--- config.mk ---
export PLATFORM = ihp-sg13g2
export DESIGN_NAME = alarm_controller
export DESIGN_NICKNAME = d
export VERILOG_FILES = /design/src/rtl/alarm_controller.sv
export SDC_FILE = /design/constraint.sdc
export NUM_CORES = 1
export LEC_CHECK = 0
export BUFFER_PORTS_ARGS = -buffer_cell sg13g2_buf_2
export CORE_UTILIZATION = 35
export CTS_CLUSTER_DIAMETER = 150
export DETAILED_ROUTE_END_ITERATION = 12
export GPL_ROUTABILITY_DRIVEN = 0
export GPL_TIMING_DRIVEN = 0
export PLACE_DENSITY_LB_ADDON = 0.25
export SKIP_LAST_GASP = 1
export SYNTH_ARGS = -nofsm -noshare
export SYNTH_HDL_FRONTEND = slang
export SYNTH_SLANG_ARGS = --single-unit
--- constraint.sdc ---
create_clock -name clk_1Hz -period 1.7 [get_ports clk_1Hz]
set_input_delay 0.17 -clock clk_1Hz [delete_from_list [all_inputs] [get_ports clk_1Hz]]
set_output_delay 0.17 -clock clk_1Hz [all_outputs]
set_load 0.01 [all_outputs]
--- src/rtl/alarm_controller.sv ---
// alarm_controller: daily alarm FSM with ring timeout, snooze retarget and validated alarm loading
module alarm_controller #(
  parameter int RING_SECS   = 60,
  parameter int SNOOZE_MINS = 5
) (
  input  logic       clk_1Hz,
  input  logic       rst,
  input  logic [5:0] seconds,
  input  logic [5:0] minutes,
  input  logic [4:0] hours,
  input  logic       alarm_en,
  input  logic       alarm_set,
  input  logic [4:0] set_hours,
  input  logic [5:0] set_minutes,
  input  logic       snooze,
  input  logic       stop,
  output logic       alarm_on,
  output logic [4:0] alarm_hours,
  output logic [5:0] alarm_minutes,
  output logic [1:0] state,
  output logic       set_err
);
  typedef enum logic [1:0] {IDLE, ARMED, RINGING, SNOOZED} state_t;
  state_t cur, nxt;
  logic [7:0] ring_cnt, ring_nxt;
  logic [4:0] snz_h, snz_h_nxt;
  logic [5:0] snz_m, snz_m_nxt;
  logic [6:0] m_sum;
  logic at_alarm, at_snz, set_ok, ring_done;
  assign state     = cur;
  assign at_alarm  = seconds == 6'd0 && hours == alarm_hours && minutes == alarm_minutes;
  assign at_snz    = seconds == 6'd0 && hours == snz_h && minutes == snz_m;
  assign set_ok    = set_hours <= 5'd23 && set_minutes <= 6'd59;
  assign ring_done = ring_cnt == 8'(RING_SECS - 1);
  assign m_sum     = {1'b0, minutes} + 7'(SNOOZE_MINS);
  always_comb begin
    nxt       = cur;
    ring_nxt  = ring_cnt;
    snz_h_nxt = snz_h;
    snz_m_nxt = snz_m;
    if (!alarm_en) nxt = IDLE;
    else case (cur)
      IDLE:    nxt = ARMED;
      ARMED:   if (at_alarm) begin nxt = RINGING; ring_nxt = 8'd0; end
      RINGING: if (stop) nxt = ARMED;
        else if (snooze) begin
          nxt       = SNOOZED;
          snz_m_nxt = m_sum >= 7'd60 ? 6'(m_sum - 7'd60) : m_sum[5:0];
          snz_h_nxt = m_sum < 7'd60 ? hours : hours == 5'd23 ? 5'd0 : hours + 5'd1;
        end
        else if (ring_done) nxt = ARMED;
        else ring_nxt = ring_cnt + 8'd1;
      SNOOZED: if (stop) nxt = ARMED;
        else if (at_snz) begin nxt = RINGING; ring_nxt = 8'd0; end
    endcase
  end
  always_ff @(posedge clk_1Hz or posedge rst) begin
    if (rst) begin
      cur           <= IDLE;
      alarm_on      <= 1'b0;
      ring_cnt      <= 8'd0;
      snz_h         <= 5'd0;
      snz_m         <= 6'd0;
      alarm_hours   <= 5'd0;
      alarm_minutes <= 6'd0;
      set_err       <= 1'b0;
    end else begin
      cur      <= nxt;
      alarm_on <= nxt == RINGING;
      ring_cnt <= ring_nxt;
      snz_h    <= snz_h_nxt;
      snz_m    <= snz_m_nxt;
      set_err  <= alarm_set && !set_ok;
      if (alarm_set && set_ok) begin
        alarm_hours   <= set_hours;
        alarm_minutes <= set_minutes;
      end
    end
  end
endmodule

--- ihp-sg13g2_excerpts/config.mk ---
# Some lines of ihp-sg13g2/config.mk
# The design's config.mk overrides what is set with ?=.
export DONT_USE_CELLS += \
sg13g2_lgcp_1 \
sg13g2_sighold \
sg13g2_slgcp_1 \
sg13g2_dfrbp_2
export CORE_MARGIN ?= 17.5
export PLACE_DENSITY ?= 0.65
export MIN_ROUTING_LAYER    ?= Metal2
export MAX_ROUTING_LAYER    ?= Metal5
--- ihp-sg13g2_excerpts/tech.lef ---
# Some lines of ihp-sg13g2/lef/sg13g2_tech.lef
LAYER Metal1
  TYPE ROUTING ;
  DIRECTION HORIZONTAL ;
  PITCH 0.42 ;
  WIDTH 0.16 ;
END Metal1
LAYER Metal2
  TYPE ROUTING ;
  DIRECTION VERTICAL ;
  PITCH 0.48 ;
  WIDTH 0.20 ;
END Metal2
LAYER Metal3
  TYPE ROUTING ;
  DIRECTION HORIZONTAL ;
  PITCH 0.42 ;
  WIDTH 0.20 ;
END Metal3
LAYER Metal4
  TYPE ROUTING ;
  DIRECTION VERTICAL ;
  PITCH 0.48 ;
  WIDTH 0.20 ;
END Metal4
LAYER Metal5
  TYPE ROUTING ;
  DIRECTION HORIZONTAL ;
  PITCH 0.42 ;
  WIDTH 0.20 ;
END Metal5
# Some lines of ihp-sg13g2/lef/sg13g2_stdcell.lef
SITE CoreSite
  CLASS CORE ;
  SIZE 0.48 BY 3.78 ;
END CoreSite
--- ihp-sg13g2_excerpts/setRC.tcl ---
# Some lines of ihp-sg13g2/setRC.tcl
# kohm/um and pF/um, for estimates until the routed wires are extracted.
set_layer_rc -layer Metal2 -resistance 2.53519E-03 -capacitance 1.69121E-04
set_layer_rc -layer Metal3 -resistance 1.54329E-03 -capacitance 1.82832E-04
set_layer_rc -layer Metal4 -resistance 6.31424E-04 -capacitance 1.66454E-04
set_layer_rc -layer Metal5 -resistance 6.84051E-04 -capacitance 8.57431E-05
set_wire_rc -signal -resistance 2.07259E-03 -capacitance 1.73072E-04
set_wire_rc -clock -resistance 2.48603E-03 -capacitance 1.44812E-04
--- ihp-sg13g2_excerpts/cells.lib ---
/* An excerpt, not the whole library; the values are those that the flow read. It holds, for a
   selection of cell families, the type with the most total area after synthesis of run 1. Some
   cells of the worst setup path after layout of run 1 are included. Delay tables are given for some
   arcs of that path. Further tables are examples, with their first few index points only.
   Everything else is left out. */
/* ihp-sg13g2/lib/sg13g2_stdcell_typ_1p20V_25C.lib */
library (sg13g2_stdcell_typ_1p20V_25C) {
  delay_model : table_lookup;
  capacitive_load_unit (1,pf);
  leakage_power_unit : "1pW";
  time_unit : "1ns";
  voltage_unit : "1V";
  input_threshold_pct_fall : 50;
  input_threshold_pct_rise : 50;
  nom_temperature : 25;
  nom_voltage : 1.2;
  output_threshold_pct_fall : 50;
  output_threshold_pct_rise : 50;
  slew_lower_threshold_pct_fall : 20;
  slew_lower_threshold_pct_rise : 20;
  slew_upper_threshold_pct_fall : 80;
  slew_upper_threshold_pct_rise : 80;
  operating_conditions (sg13g2_stdcell_typ_1p20V_25C) {
    process : 1;
    temperature : 25;
    voltage : 1.2;
  }
  lu_table_template (TIMING_DELAY_7x7ds1) {
    variable_1 : input_net_transition;
    variable_2 : total_output_net_capacitance;
  }
  power_lut_template (passive_POWER_7x1ds1) {
    variable_1 : input_transition_time;
  }
  cell (sg13g2_dfrbpq_1) {
    area : 48.9888;
    cell_leakage_power : 510.516;
    pin (Q) {
      direction : "output";
      function : "IQ";
      max_capacitance : 0.3;
    }
    pin (CLK) {
      direction : "input";
      capacitance : 0.00276968;
      internal_power () {
        rise_power (passive_POWER_7x1ds1) {
          index_1 ("0.0186, 0.0966, 0.174");
          values ( \
            "0.0110468, 0.0106605, 0.0106869" \
          );
        }
      }
    }
    pin (D) {
      direction : "input";
      capacitance : 0.00141962;
    }
    pin (RESET_B) {
      direction : "input";
      capacitance : 0.00508666;
    }
    ff (IQ,IQN) {
      clear : "RESET_B'";
      clocked_on : "CLK";
      next_state : "D";
    }
  }
  cell (sg13g2_mux2_1) {
    area : 18.144;
    cell_leakage_power : 246.339;
    pin (X) {
      direction : "output";
      function : "(!S*A0)+(S*A1)";
      max_capacitance : 0.3;
    }
    pin (A0) {
      direction : "input";
      capacitance : 0.00278055;
    }
    pin (A1) {
      direction : "input";
      capacitance : 0.00288461;
    }
    pin (S) {
      direction : "input";
      capacitance : 0.00505031;
    }
  }
  cell (sg13g2_nand2_1) {
    area : 7.2576;
    cell_leakage_power : 81.2456;
    pin (Y) {
      direction : "output";
      function : "!(A*B)";
      max_capacitance : 0.3;
    }
    pin (A) {
      direction : "input";
      capacitance : 0.00288593;
    }
    pin (B) {
      direction : "input";
      capacitance : 0.00297812;
    }
  }
  cell (sg13g2_nand3_1) {
    area : 9.072;
    pin (Y) {
      direction : "output";
      function : "!(A*B*C)";
      max_capacitance : 0.3;
      timing () {
        related_pin : "B";
        timing_sense : negative_unate;
        timing_type : combinational;
        cell_fall (TIMING_DELAY_7x7ds1) {
          index_1 ("0.0186, 0.0966, 0.174, 0.3294, 0.6408, 1.263, 2.5074");
          index_2 ("0.001, 0.0234, 0.039, 0.0648, 0.108, 0.18, 0.3");
          values ( \
            "0.0533148, 0.188643, 0.281644, 0.435409, 0.692412, 1.12095, 1.83511", \
            "0.0793009, 0.223065, 0.316535, 0.470481, 0.727995, 1.15692, 1.87092", \
            "0.0964369, 0.254611, 0.349713, 0.504202, 0.761771, 1.19054, 1.9057", \
            "0.119542, 0.308527, 0.411013, 0.569884, 0.82877, 1.25777, 1.97299", \
            "0.151558, 0.395689, 0.514605, 0.689952, 0.960926, 1.39386, 2.10871", \
            "0.19783, 0.52577, 0.675432, 0.886294, 1.19177, 1.65365, 2.38264", \
            "0.268195, 0.709684, 0.911292, 1.18024, 1.55747, 2.09096, 2.88425" \
          );
        }
      }
    }
    pin (A) {
      direction : "input";
      capacitance : 0.00287977;
    }
    pin (B) {
      direction : "input";
      capacitance : 0.00300949;
    }
    pin (C) {
      direction : "input";
      capacitance : 0.00297917;
    }
  }
  cell (sg13g2_nor4_1) {
    area : 10.8864;
    pin (Y) {
      direction : "output";
      function : "!(A+B+C+D)";
      max_capacitance : 0.3;
      timing () {
        related_pin : "A";
        timing_sense : negative_unate;
        timing_type : combinational;
        cell_rise (TIMING_DELAY_7x7ds1) {
          index_1 ("0.0186, 0.0966, 0.174, 0.3294, 0.6408, 1.263, 2.5074");
          index_2 ("0.001, 0.0234, 0.039, 0.0648, 0.108, 0.18, 0.3");
          values ( \
            "0.11587, 0.382602, 0.56597, 0.868755, 1.37557, 2.22015, 3.62772", \
            "0.141161, 0.408673, 0.592505, 0.895954, 1.40331, 2.24826, 3.6561", \
            "0.158012, 0.427982, 0.612178, 0.915749, 1.42368, 2.26837, 3.67606", \
            "0.18102, 0.462158, 0.646941, 0.950795, 1.46273, 2.30383, 3.71338", \
            "0.208862, 0.519243, 0.710474, 1.01744, 1.52613, 2.37165, 3.78028", \
            "0.236476, 0.607658, 0.814623, 1.13724, 1.65633, 2.50466, 3.91235", \
            "0.267911, 0.735866, 0.97832, 1.33281, 1.88841, 2.76148, 4.1777" \
          );
        }
      }
    }
    pin (A) {
      direction : "input";
      capacitance : 0.00298675;
    }
    pin (B) {
      direction : "input";
      capacitance : 0.003003;
    }
    pin (C) {
      direction : "input";
      capacitance : 0.00297233;
    }
    pin (D) {
      direction : "input";
      capacitance : 0.00283259;
    }
  }
  cell (sg13g2_xor2_1) {
    area : 14.5152;
    cell_leakage_power : 184.817;
    pin (X) {
      direction : "output";
      function : "(A^B)";
      max_capacitance : 0.3;
    }
    pin (A) {
      direction : "input";
      capacitance : 0.00574527;
    }
    pin (B) {
      direction : "input";
      capacitance : 0.00513561;
    }
  }
}
* The excerpt's cells in the synthesized netlist of run 1
** Instances and area
- dfrbpq_1 :: count 34, area of all instances 1665.6 um^2
- xor2_1 :: count 26, area of all instances 377.4 um^2
- mux2_1 :: count 15, area of all instances 272.2 um^2
- nand2_1 :: count 21, area of all instances 152.4 um^2
- nor4_1 :: count 6, area of all instances 65.3 um^2
- nand3_1 :: count 6, area of all instances 54.4 um^2
- other types (21) :: count 87, area of all instances 872.5 um^2
- all cells :: count 195, area of all instances 3459.9 um^2

* Cell delays on the worst setup path of the routed design of run 1
With extracted wires. A load is pins plus wire; the timer also models wire resistance, so a delay can differ from the table's value at that load.
** Start of the path
- Path type :: reg-to-reg
- Clock arrival at the launching flip-flop :: 0.2186 ns
** Arcs
- dfrbpq_1 :: arc CLK to Q, edge in and out rise to fall, wire delay to the input 0.0000 ns, slew at the input 0.0385 ns, output load 0.0139 pF, arc delay 0.1955 ns
- xor2_1 :: arc A to X, edge in and out fall to fall, wire delay to the input 0.0001 ns, slew at the input 0.0509 ns, output load 0.0038 pF, arc delay 0.1073 ns
- nor4_1 :: arc A to Y, edge in and out fall to rise, wire delay to the input 0.0000 ns, slew at the input 0.0510 ns, output load 0.0148 pF, arc delay 0.2911 ns
- nand4_1 :: arc B to Y, edge in and out rise to fall, wire delay to the input 0.0004 ns, slew at the input 0.2962 ns, output load 0.0088 pF, arc delay 0.2131 ns
- a22oi_1 :: arc B2 to Y, edge in and out fall to rise, wire delay to the input 0.0001 ns, slew at the input 0.1583 ns, output load 0.0050 pF, arc delay 0.1181 ns
- buf_4 :: arc A to X, edge in and out rise to rise, wire delay to the input 0.0000 ns, slew at the input 0.0935 ns, output load 0.0108 pF, arc delay 0.1190 ns
- buf_1 :: arc A to X, edge in and out rise to rise, wire delay to the input 0.0001 ns, slew at the input 0.0311 ns, output load 0.0337 pF, arc delay 0.1492 ns
- nand3_1 :: arc B to Y, edge in and out rise to fall, wire delay to the input 0.0005 ns, slew at the input 0.1427 ns, output load 0.0039 pF, arc delay 0.1090 ns
- a22oi_1 :: arc A2 to Y, edge in and out fall to rise, wire delay to the input 0.0000 ns, slew at the input 0.0694 ns, output load 0.0019 pF, arc delay 0.0864 ns
** End of the path
- Arrival time :: 1.6085 ns
- Required time :: 1.7949 ns
- Path slack :: 0.1864 ns

==> summary.md, run 1 <==
| Metric | Value |
|---|---|
| Outcome | finished clean |
| Largest net degree at the start of global routing | 9 |
| Largest family of logic cells by synthesized area | simple AND/OR/NAND/NOR gates |
| Post-Syn Area | approximately 0.0035 mm² |
| Max incr delay on CP | approximately 290 ps |
| # resized after CTS | 0 |
| Most common cell in the synthesized netlist | dfrbpq_1 |
| Worst reg-to-reg setup slack | ~190 ps |
| Critical Path Slowest Stage Cell | nor4_1 |
| Reg2Reg Capture Point | ring_cnt[4] |
| Num ports | between 40 and 50 |
| Routed wire length | about 6.6 mm |
| Final layout net count | 299 |
| CP Capture Type | flip-flop |
| Power per cell area | between 400 and 500 mW/mm² |
| WL Metal4 | about 40 µm |
| Sw Share | between 10% and 20% |
| Normalized max-slew margin | 88.2% |
| Leak Pwr | around 340 nW |
| Main synth FF type | dfrbpq_1 |
| Critical path type | reg -> reg |
| Max-fanout violation count | 0 |
| Required time of the critical path | about 1800 ps |
| Distinct cell type count after synthesis | 27 |
| Synthesized instance count | approximately 200 |
| Synth top area cells | dfrbpq_1 48%, xor2_1 11%, mux2_1 7.9%, nand2_1 4.4%, o21ai_1 3.1% |
| Vias in the first global route | 1708 |
| Global route overflow | 0 |
| Fin. max-slew vios | 0 |
| Post-CTS Setup Inserts | 0 |
| Worst IR Drop VDD | between 5 and 6 mV |
| Initial DRC count | between 80 and 90 |
| Cell count along the critical path | 8 |
| Diode count | 0 |
| Setup TNS | 0 ps |
| Most Frequent Cell on Critical Path | a22oi_1 |
| RR Startpoint | alarm_minutes[2] |
| Root buf cell | buf_4 |
| Design area | 0.00414 mm² |
| TritonCTS clock tree | built |
| Switching power total | roughly 0.31 mW |
| Clock Tree Buf Depth | 2 |
| Simple-gate portion of the synthesized area | 20.0% |
| Post-synth top cells | 34 x dfrbpq_1, 26 x xor2_1, 21 x nand2_1, 15 x mux2_1, 12 x o21ai_1 |
| Min cycle time layout | approximately 1500 ps |
| Hold buffer count at CTS | 0 |
| Port buffer count | 47 |
| Wire length on Metal2 | ~3.3 mm |
| Crit-path max FO | 8 |
| Post-synthesis compound-gate area fraction | 8.54% |
| CP startpoint | alarm_minutes[2] |
| Worst Path Buf+Inv | 2 |
| Setup violations, final | 0 |
| Final Hold Viols | 0 |
| Largest delay share family, worst path | simple AND/OR/NAND/NOR gates |
| Share of Yosys cell area claimed by the top area cell type | about half |
| Half-perimeter wire length after placement | 5.29 mm |
| Fmax | approximately 0.66 GHz |
| Die height | roughly 130 µm |
| Critical path cell sequence | xor2_1 > nor4_1 > nand4_1 > a22oi_1 > buf_4 > buf_1 > nand3_1 > a22oi_1 |
| Placeable core area | 0.00934 mm² |
| Wire length of the first global-routing pass | around 10 mm |
| Row Count | 25 |
| DR WL/cell | 24.6 µm |
| Synthesized net count | between 200 and 250 |
| H-tree depth | 3 |
| Final ANT Viol Nets | 0 |
| Mux cell area share after synthesis | 7.87% |
| Startpoint type of the worst setup path | flip-flop |
| Clk pwr share | 23.7% |
| XOR/XNOR Fraction of Synth Area | about 13% |
| Pwr Total | approximately 1.7 mW |
| Combinational power share | between 10% and 20% |
| Antenna violations before repair | 0 |
| Die W | around 130 µm |
| # DRC | 0 |
| Internal cell power | approximately 1.4 mW |
| Routed wl Metal3 | about 3.2 mm |
| N_taps | 0 |
| GRT Resource Usage Total | under 10% |
| Syn-to-layout area delta | 19.6% |
| Syn Area/Cell | around 18 µm² |
| Sequential fraction of the synthesis area | between 40% and 50% |
| Synth Warn # | 1 |
| Skew-Pair Late Insertion Delay | roughly 220 ps |
| Reg2Reg Depth | 8 |
| Initial Util | a little under two fifths |
| Flops & latches, synth | 34 |
| Final worst-path cycle share | 89.0% |
| RSZ-0062 raised after global routing | no |
| Cts bufs inserted | 9 |
| Die area | around 0.018 mm² |
| First-pass detailed-route iteration total | 4 |
| Vias/cell | approximately 5.6 |
| Sequential Power Share | about two thirds |
| Worst slew pin tran | between 200 and 300 ps |
| Max-cap violations | 0 |
| CP arrival | 1610 ps |
| Worst-path clk slew | approximately 40 ps |
| Critical Path Sink | ring_cnt[4] |
| Worst Hold Class | in -> reg |
| Worst clock skew | ~4.4 ps |
| Detailed-route via count | 1517 |
| Placed Instance Area | 0.00395 mm² |
| Dominant cell type by area after synthesis | dfrbpq_1 |
| Clock Sinks | 34 |
| Layout cell share with drive strength beyond 1 | 23.0% |
-- cell families after synthesis --
family          count (synthesis)
compound gates                 30
flops                          34
xor+xnor                       30
mux                            15
buf+inv                        12
simple gates                   74
-- cells in the final DEF (no fill, tap or decap), types with 7 or more instances in the layout --
cell | synthesis | routed
buf_1 | 3 | 14
buf_4 | 1 | 10
a21oi_1 | 9 | 9
nand2_1 | 21 | 21
nand2b_1 | 8 | 8
inv_1 | 7 | 13
buf_2 | 0 | 48
mux2_1 | 15 | 15
dfrbpq_1 | 34 | 34
xor2_1 | 26 | 26
o21ai_1 | 12 | 12
nor2b_1 | 7 | 7
-- flip-flops by register name (all words and copies together), names as in the netlist --
name	cells
ring_cnt	8
alarm_minutes	6
snz_m	6
alarm_hours	5
snz_h	5
state	2
alarm_on	1
set_err	1
-- worst min-delay path by stage --
stage | from | to | slack, ps | cells after the start
2_1_floorplan | alarm_set | set_err | 260 | 1
3_5_place_dp | snz_m[3] | snz_m[3] | 290 | 2
3_3_place_gp | snz_m[0] | snz_m[0] | 280 | 2
5_1_grt | minutes[0] | snz_m[0] | 80 | 2
6_report | minutes[0] | snz_m[0] | 100 | 2
4_1_cts | minutes[0] | snz_m[0] | 90 | 2
-- per-layer routing --
layer	up-vias	share of wire, %	global-route usage [%]
Metal1	849	-	-
Metal2	654	50	12.5
Metal3	14	49	9.20
Metal4	0	0.60	0
Metal5	-	0	0
-- area by class of cell --
cell class                 instances  area [µm²]
buffer                             5        59.9
timing repair buffer              59         515
multi-input combinational        149        1700
fill                             584        5210
clock buffer                       9         131
sequential                        34        1670
clock inverter                     6        32.7
inverter                           7        38.1
-- power groups by stage --
stage | logic (mW) | registers, mW | clock network (mW)
after floorplan | 0.0972 | 1.14 | 0
after global placement | 0.186 | 1.14 | 0
after detailed placement | 0.192 | 1.14 | 0
after CTS | 0.192 | 1.13 | 0.419
after global routing | 0.210 | 1.13 | 0.458
final | 0.189 | 1.12 | 0.408
-- per-stage QoR --
stage	utilization [%]	setup WS, ps	hold slack (ps)	instances
after CTS	44.0	179	89.4	266
after global routing	44.3	28.9	76.0	269
after global placement	41.6	242	280	242
after detailed placement	42.3	96.3	285	251
after floorplan	-	513	260	195
final	44.3	186	96.4	269
No activity file was read; power rests on OpenSTA's default activity.
==> inputs of run 2 (changes only) <==
==> constraint.sdc (replaced) <==
create_clock -name clk_1Hz -period 1.6 [get_ports clk_1Hz]
set_input_delay 0.16 -clock clk_1Hz [delete_from_list [all_inputs] [get_ports clk_1Hz]]
set_output_delay 0.16 -clock clk_1Hz [all_outputs]
set_load 0.01 [all_outputs]
==> summary.md, run 2 (same netlist as run 1, synthesis figures left out) <==
| Metric | Value |
|---|---|
| Vias in the first global route | 1708 (unchanged) |
| Setup violations, final | 0 (unchanged) |
| Die height | 134 µm (unchanged) |
| CP Capture Type | flip-flop |
| TritonCTS clock tree | built |
| Max-cap violations | 0 (unchanged) |
| Required time of the critical path | 1690 ps (-100 ps) |
| Initial DRC count | 81 (-4.7%) |
| Critical path cell sequence | xor2_1 > nor4_1 > nand4_1 > a22oi_1 > buf_4 > buf_1 > nand3_1 > a22oi_1 |
| Setup TNS | 0 ps (unchanged) |
| Metal4 Use GR | 0% (unchanged) |
| GRT Metal3 Usage | 9.20% (unchanged) |
| Port buffer count | 47 (unchanged) |
| Worst reg-to-reg setup slack | 130 ps (-50 ps) |
| Normalized max-slew margin | 88.9% (+0.76 points) |
| # DRC | 0 (unchanged) |
| Wire length of the first global-routing pass | 10.5 mm (unchanged) |
| Worst slew pin tran | 277 ps (-18.9 ps) |
| Max incr delay on CP | 250 ps (-40 ps) |
| Row Count | 25 (unchanged) |
| Clock Tree Buf Depth | 2 (unchanged) |
| Fin. max-slew vios | 0 (unchanged) |
| Min cycle time layout | 1470 ps (-46.6 ps) |
| Fill count | 582 (-0.34%) |
| Commonest non-fill, non-tap cell in the layout | buf_2 |
| RSZ-0062 raised after global routing | no |
| Routed wire length | 6.63 mm (about the same) |
| Detailed-route via count | 1524 (+0.46%) |
| Pwr Total | 1.83 mW (+6.3%) |
| Initial Util | 37.0% (unchanged) |
| Hold buffer count at CTS | 0 (unchanged) |
| Diode count | 0 (unchanged) |
| Most Frequent Cell on Critical Path | a22oi_1 |
| Largest register FFs | 8 (unchanged) |
| Final layout net count | 299 (unchanged) |
| Crit-path max FO | 8 (unchanged) |
| Critical Path Slowest Stage Cell | nor4_1 |
| Placed Instance Area | 0.00395 mm² (unchanged) |
| Antenna violations before repair | 0 (unchanged) |
| First-pass detailed-route iteration total | 4 (unchanged) |
| DR WL/cell | 24.6 µm (about the same) |
| Reg with most FFs | ring_cnt |
| Critical path type | reg -> reg |
| Half-perimeter wire length after placement | 5.29 mm (unchanged) |
| Min-Delay Startpoint | minutes[0] |
| Startpoint type of the worst setup path | flip-flop |
| Num ports | 49 (unchanged) |
| Leak Pwr | 341 nW (-0.29%) |
| GRT Resource Usage Total | 5.35% (unchanged) |
| CP startpoint | alarm_hours[3] |
| Final Hold Viols | 0 (unchanged) |
| Max-fanout violation count | 0 (unchanged) |
| Final ANT Viol Nets | 0 (unchanged) |
| Fmax | 0.682 GHz (+3.2%) |
| Metal2 Usage GRT | 12.5% (unchanged) |
| Worst-path clk slew | 40 ps (about the same) |
| N_taps | 0 (unchanged) |
| Worst clock skew | 3.83 ps (-0.527 ps) |
| Clock Sinks | 34 (unchanged) |
| Most frequent cells in the layout | 48 x buf_2, 34 x dfrbpq_1, 26 x xor2_1 |
| Design area | 0.00416 mm² (+0.53%) |
| Vias/cell | 5.67 (+0.46%) |
| Syn-to-layout area delta | 20.2% |
| Outcome | finished clean |
| Worst Hold Class | in -> reg |
| Layout cell share with drive strength beyond 1 | 23.8% (+0.74 points) |
| Final worst-path cycle share | 91.7% (+2.7 points) |
| Largest net degree at the start of global routing | 9 (unchanged) |
| Die area | 0.0181 mm² (unchanged) |
| RR Startpoint | alarm_hours[3] |
| Grt peak-use layer | Metal2 |
| Skew-Pair Late Insertion Delay | 220 ps (about the same) |
| Largest regs | ring_cnt x8, alarm_minutes x6, snz_m x6 |
| Cts bufs inserted | 9 (unchanged) |
| Global route overflow | 0 (unchanged) |
| Power per cell area | 440 mW/mm² (+5.8%) |
| Root buf cell | buf_4 |
| Worst IR Drop VDD | 5.42 mV (+6.3%) |
| H-tree depth | 3 (unchanged) |
| Die W | 134 µm (unchanged) |
| CP arrival | 1560 ps (-50 ps) |
| Placeable core area | 0.00934 mm² (unchanged) |
run 2: cell type report:
type	count	area, µm²	share of cell area [%]
multi-input cells	149	1720	41.3
inverters	7	38.1	0.916
clock inverters	6	32.7	0.785
clock buffers	9	131	3.14
repair buffers	59	515	12.4
plain buffers	5	59.9	1.44
flip-flops and latches	34	1670	40.0
run 2: worst paths after layout:
kind | endpoint | cells past startpoint
hold reg to reg | snz_m[0] | 2
max in group asynchronous | ring_cnt[1] | 4
hold / removal | snz_m[0] | 2
min in group asynchronous | ring_cnt[4] | 2
setup / recovery | ring_cnt[4] | 8
setup reg to reg | ring_cnt[4] | 8
run 2: metrics by stage:
stage | hold WS, ps | setup slack, ps | util [%] | std cells
2_1_floorplan | 250 | 423 | - | 195
3_3_place_gp | 280 | 152 | 41.6 | 242
5_1_grt | 67.6 | 0.311 | 44.5 | 269
6_report | 89.1 | 133 | 44.5 | 269
4_1_cts | 79.4 | 79.4 | 44.0 | 266
3_5_place_dp | 285 | 6.33 | 42.3 | 251
run 2: what timing repair did:
| item | 4_1_cts | 5_1_grt |
|---|---|---|
| gates resized for setup | 0 | 2 |
| setup buffers | 0 | 3 |
| setup endpoints to repair | 0 | 6 |
run 2: worst max-delay path, delay by kind of cell, from the launching register on:
family,cells,cell delay [ps]
buffers and inverters,2,270
and+or+nand+nor,3,570
AOI/OAI and AO/OA,2,210
DFF,1,200
xor gates and xnor gates,1,110
run 2: where the power goes:
part | internal, mW | switching, mW
sequential | 1.17 | 0.0221
combinational | 0.111 | 0.0938
clock | 0.217 | 0.214
run 2: per-layer routing:
metal	part of all wire, %	vias to the layer above	wire length [µm]
Metal1	-	849	-
Metal2	50	663	3340
Metal3	49	12	3270
Metal4	0.35	0	23
Metal5	0	-	0
==> inputs of run 3 (changes only) <==
--- a/config.mk
+++ b/config.mk
@@ -10,8 +10,6 @@
 export CTS_CLUSTER_DIAMETER = 150
 export DETAILED_ROUTE_END_ITERATION = 12
 export GPL_ROUTABILITY_DRIVEN = 0
-export GPL_TIMING_DRIVEN = 0
-export PLACE_DENSITY_LB_ADDON = 0.25
 export SKIP_LAST_GASP = 1
 export SYNTH_ARGS = -nofsm -noshare
 export SYNTH_HDL_FRONTEND = slang
==> summary.md, run 3 (same netlist as run 1, synthesis figures left out) <==
| Metric | Value |
|---|---|
| Max-cap violations | 0 (unchanged) |
| Final Hold Viols | 0 (unchanged) |
| Reg2Reg Depth | 7 (-1) |
| RR Startpoint | state[0] |
| Largest regs | ring_cnt x8, alarm_minutes x6, snz_m x6 |
| Largest delay share family, worst path | simple AND/OR/NAND/NOR gates |
| RSZ-0062 raised after global routing | no |
| Reg with most FFs | ring_cnt |
| Layout cell share with drive strength beyond 1 | 22.8% (-1.0 points) |
| Final layout net count | 298 (-0.33%) |
| # DRC | 0 (unchanged) |
| Critical path cell sequence | nand2b_1 > nor4_2 > nand4_1 > buf_1 > a21o_1 > nor4_1 > a21o_1 |
| Post-CTS Setup Inserts | 0 (unchanged) |
| Half-perimeter wire length after placement | 5.28 mm (-0.13%) |
| Fill count | 573 (-1.5%) |
| Critical path type | reg -> reg |
| Sw Share | 17.7% (-0.28 points) |
| Commonest non-fill, non-tap cell in the layout | buf_2 |
| Vias/cell | 5.76 (+1.8%) |
| Startpoint type of the worst setup path | flip-flop |
| Sequential Power Share | 65.8% (+0.5 points) |
| Worst-path clk slew | 40 ps (about the same) |
| Port buffer count | 48 (+2.1%) |
| Critical Path Slowest Stage Cell | dfrbpq_1 |
| Num ports | 49 (unchanged) |
| Area occupied by multi-input gates | 0.00170 mm² (-1.3%) |
| TritonCTS clock tree | built |
| Initial Util | 37.0% (unchanged) |
| Clock Sinks | 34 (unchanged) |
| Die height | 134 µm (unchanged) |
| CP startpoint | state[0] |
| Detailed-route via count | 1545 (+1.4%) |
| Setup violations, final | 0 (unchanged) |
| Cts bufs inserted | 9 (unchanged) |
| Worst clock skew | 6.67 ps (+2.84 ps) |
| Max-fanout violation count | 0 (unchanged) |
| Hold buffer count at CTS | 0 (unchanged) |
| # resized after CTS | 0 (unchanged) |
| Wire length of the first global-routing pass | 10.2 mm (-2.7%) |
| N_taps | 0 (unchanged) |
| Most frequent cells in the layout | 49 x buf_2, 34 x dfrbpq_1, 26 x xor2_1 |
| Setup TNS | 0 ps (unchanged) |
| Root buf cell | buf_4 |
| Combinational power share | 10.9% (-0.3 points) |
| Worst slew pin tran | 215 ps (-62.6 ps) |
| Final worst-path cycle share | 84.4% (-7.3 points) |
| Worst reg-to-reg setup slack | 250 ps (+120 ps) |
| GRT Resource Usage Total | 5.21% (-0.14 points) |
| Vias in the first global route | 1693 (-0.88%) |
| CP arrival | 1460 ps (-100 ps) |
| Normalized max-slew margin | 91.4% (+2.5 points) |
| Power per cell area | 443 mW/mm² (+0.71%) |
| CP Capture Type | flip-flop |
| Worst Path Buf+Inv | 1 (-1) |
| Row Count | 25 (unchanged) |
| Clock Tree Buf Depth | 2 (unchanged) |
| Leak Pwr | 347 nW (+1.5%) |
| Flip-flop and latch area | 0.00167 mm² (unchanged) |
| Die area | 0.0181 mm² (unchanged) |
| Antenna violations before repair | 0 (unchanged) |
| Outcome | finished clean |
| Largest net degree at the start of global routing | 9 (unchanged) |
| Required time of the critical path | 1710 ps (+20 ps) |
| Max incr delay on CP | 220 ps (-30 ps) |
| Fmax | 0.740 GHz (+8.6%) |
| Hold endpoint | set_err |
| Initial DRC count | 39 (-52%) |
| WHS Path Cells | 2 (unchanged) |
| First-pass detailed-route iteration total | 4 (unchanged) |
| Final Core Density | 44.0% (-0.54 points) |
| Placeable core area | 0.00934 mm² (unchanged) |
| Diode count | 0 (unchanged) |
| Most Frequent Cell on Critical Path | a21o_1 |
| Crit-path max FO | 4 (-4) |
| Final ANT Viol Nets | 0 (unchanged) |
| Fin. max-slew vios | 0 (unchanged) |
| DR WL/cell | 24.4 µm (-1.1%) |
| H-tree depth | 3 (unchanged) |
| Die W | 134 µm (unchanged) |
| Clk pwr share | 23.3% (-0.3 points) |
| Worst IR Drop VDD | 4.15 mV (-23%) |
| Min cycle time layout | 1350 ps (-117 ps) |
| Routed wire length | 6.53 mm (-1.5%) |
| Internal cell power | 1.50 mW (-0.18%) |
| Syn-to-layout area delta | 18.8% |
| Min-Delay Startpoint | alarm_set |
| Switching power total | 0.323 mW (-2.1%) |
| Largest register FFs | 8 (unchanged) |
| Reg2Reg Capture Point | ring_cnt[7] |
| Worst Hold Class | in -> reg |
| Global route overflow | 0 (unchanged) |
| Skew-Pair Late Insertion Delay | 220 ps (about the same) |
-- run 3: cell count changes in the layout (fill, tap and decap cells not counted) --
cell | previous run | this run
buf_4 | 10 | 9
buf_8 | 1 | 0
buf_2 | 48 | 49
nor4_2 | 4 | 2
nor4_1 | 4 | 6
-- run 3: metrics by stage --
| stage | hold WS [ps] | std cells | total power [mW] | setup slack, ps | area (µm²) |
|---|---|---|---|---|---|
| 2_1_floorplan | 250 | 195 | 1.32 | 423 | 3460 |
| 3_3_place_gp | 280 | 253 | 1.41 | 206 | 3950 |
| 3_5_place_dp | 286 | 253 | 1.41 | 171 | 3950 |
| 4_1_cts | 89.4 | 268 | 1.84 | 224 | 4110 |
| 5_1_grt | 77.4 | 268 | 1.90 | 98.3 | 4110 |
| 6_report | 99.9 | 268 | 1.82 | 249 | 4110 |
-- run 3: power by group through the flow --
stage	Sequential (mW)	Combinational, mW	Clock (mW)
after CTS	1.20	0.200	0.438
after global routing	1.20	0.216	0.480
final	1.20	0.198	0.425
after detailed placement	1.21	0.199	0
after floorplan	1.21	0.103	0
after global placement	1.21	0.198	0
-- run 3: worst register-to-register path, delay by kind of cell, from the launching register on --
kind	cells	stage delay [ps]
AOI/OAI and AO/OA	2	270
DFF	1	220
and+or+nand+nor	4	630
buffers and inverters	1	130
-- run 3: how the worst max path moves through the flow --
| stage | end | slack (ps) | cells past startpoint |
|---|---|---|---|
| CTS | ring_cnt[4] | 220 | 7 |
| detailed placement | ring_cnt[4] | 170 | 8 |
| finish | ring_cnt[7] | 250 | 7 |
| global placement | ring_cnt[6] | 210 | 8 |
| global route | ring_cnt[4] | 100 | 7 |
| floorplan | ring_cnt[4] | 420 | 8 |
-- run 3: metal layers --
metal	part of all wire [%]	GRT usage (%)	wire length (µm)	vias to the layer above
Metal5	0	0	0	-
Metal4	1.3	0	82	0
Metal3	50	9.06	3240	17
Metal2	49	12.1	3200	680
Metal1	-	-	-	848
-- run 3: final cells by class --
| class | instances | share of cell area (%) |
|---|---|---|
| Clock buffer | 9 | 3.18 |
| Multi-Input combinational cell | 149 | 41.3 |
| Inverter | 7 | 0.927 |
| Clock inverter | 6 | 0.795 |
| Sequential cell | 34 | 40.5 |
| Timing Repair Buffer | 63 | 13.3 |
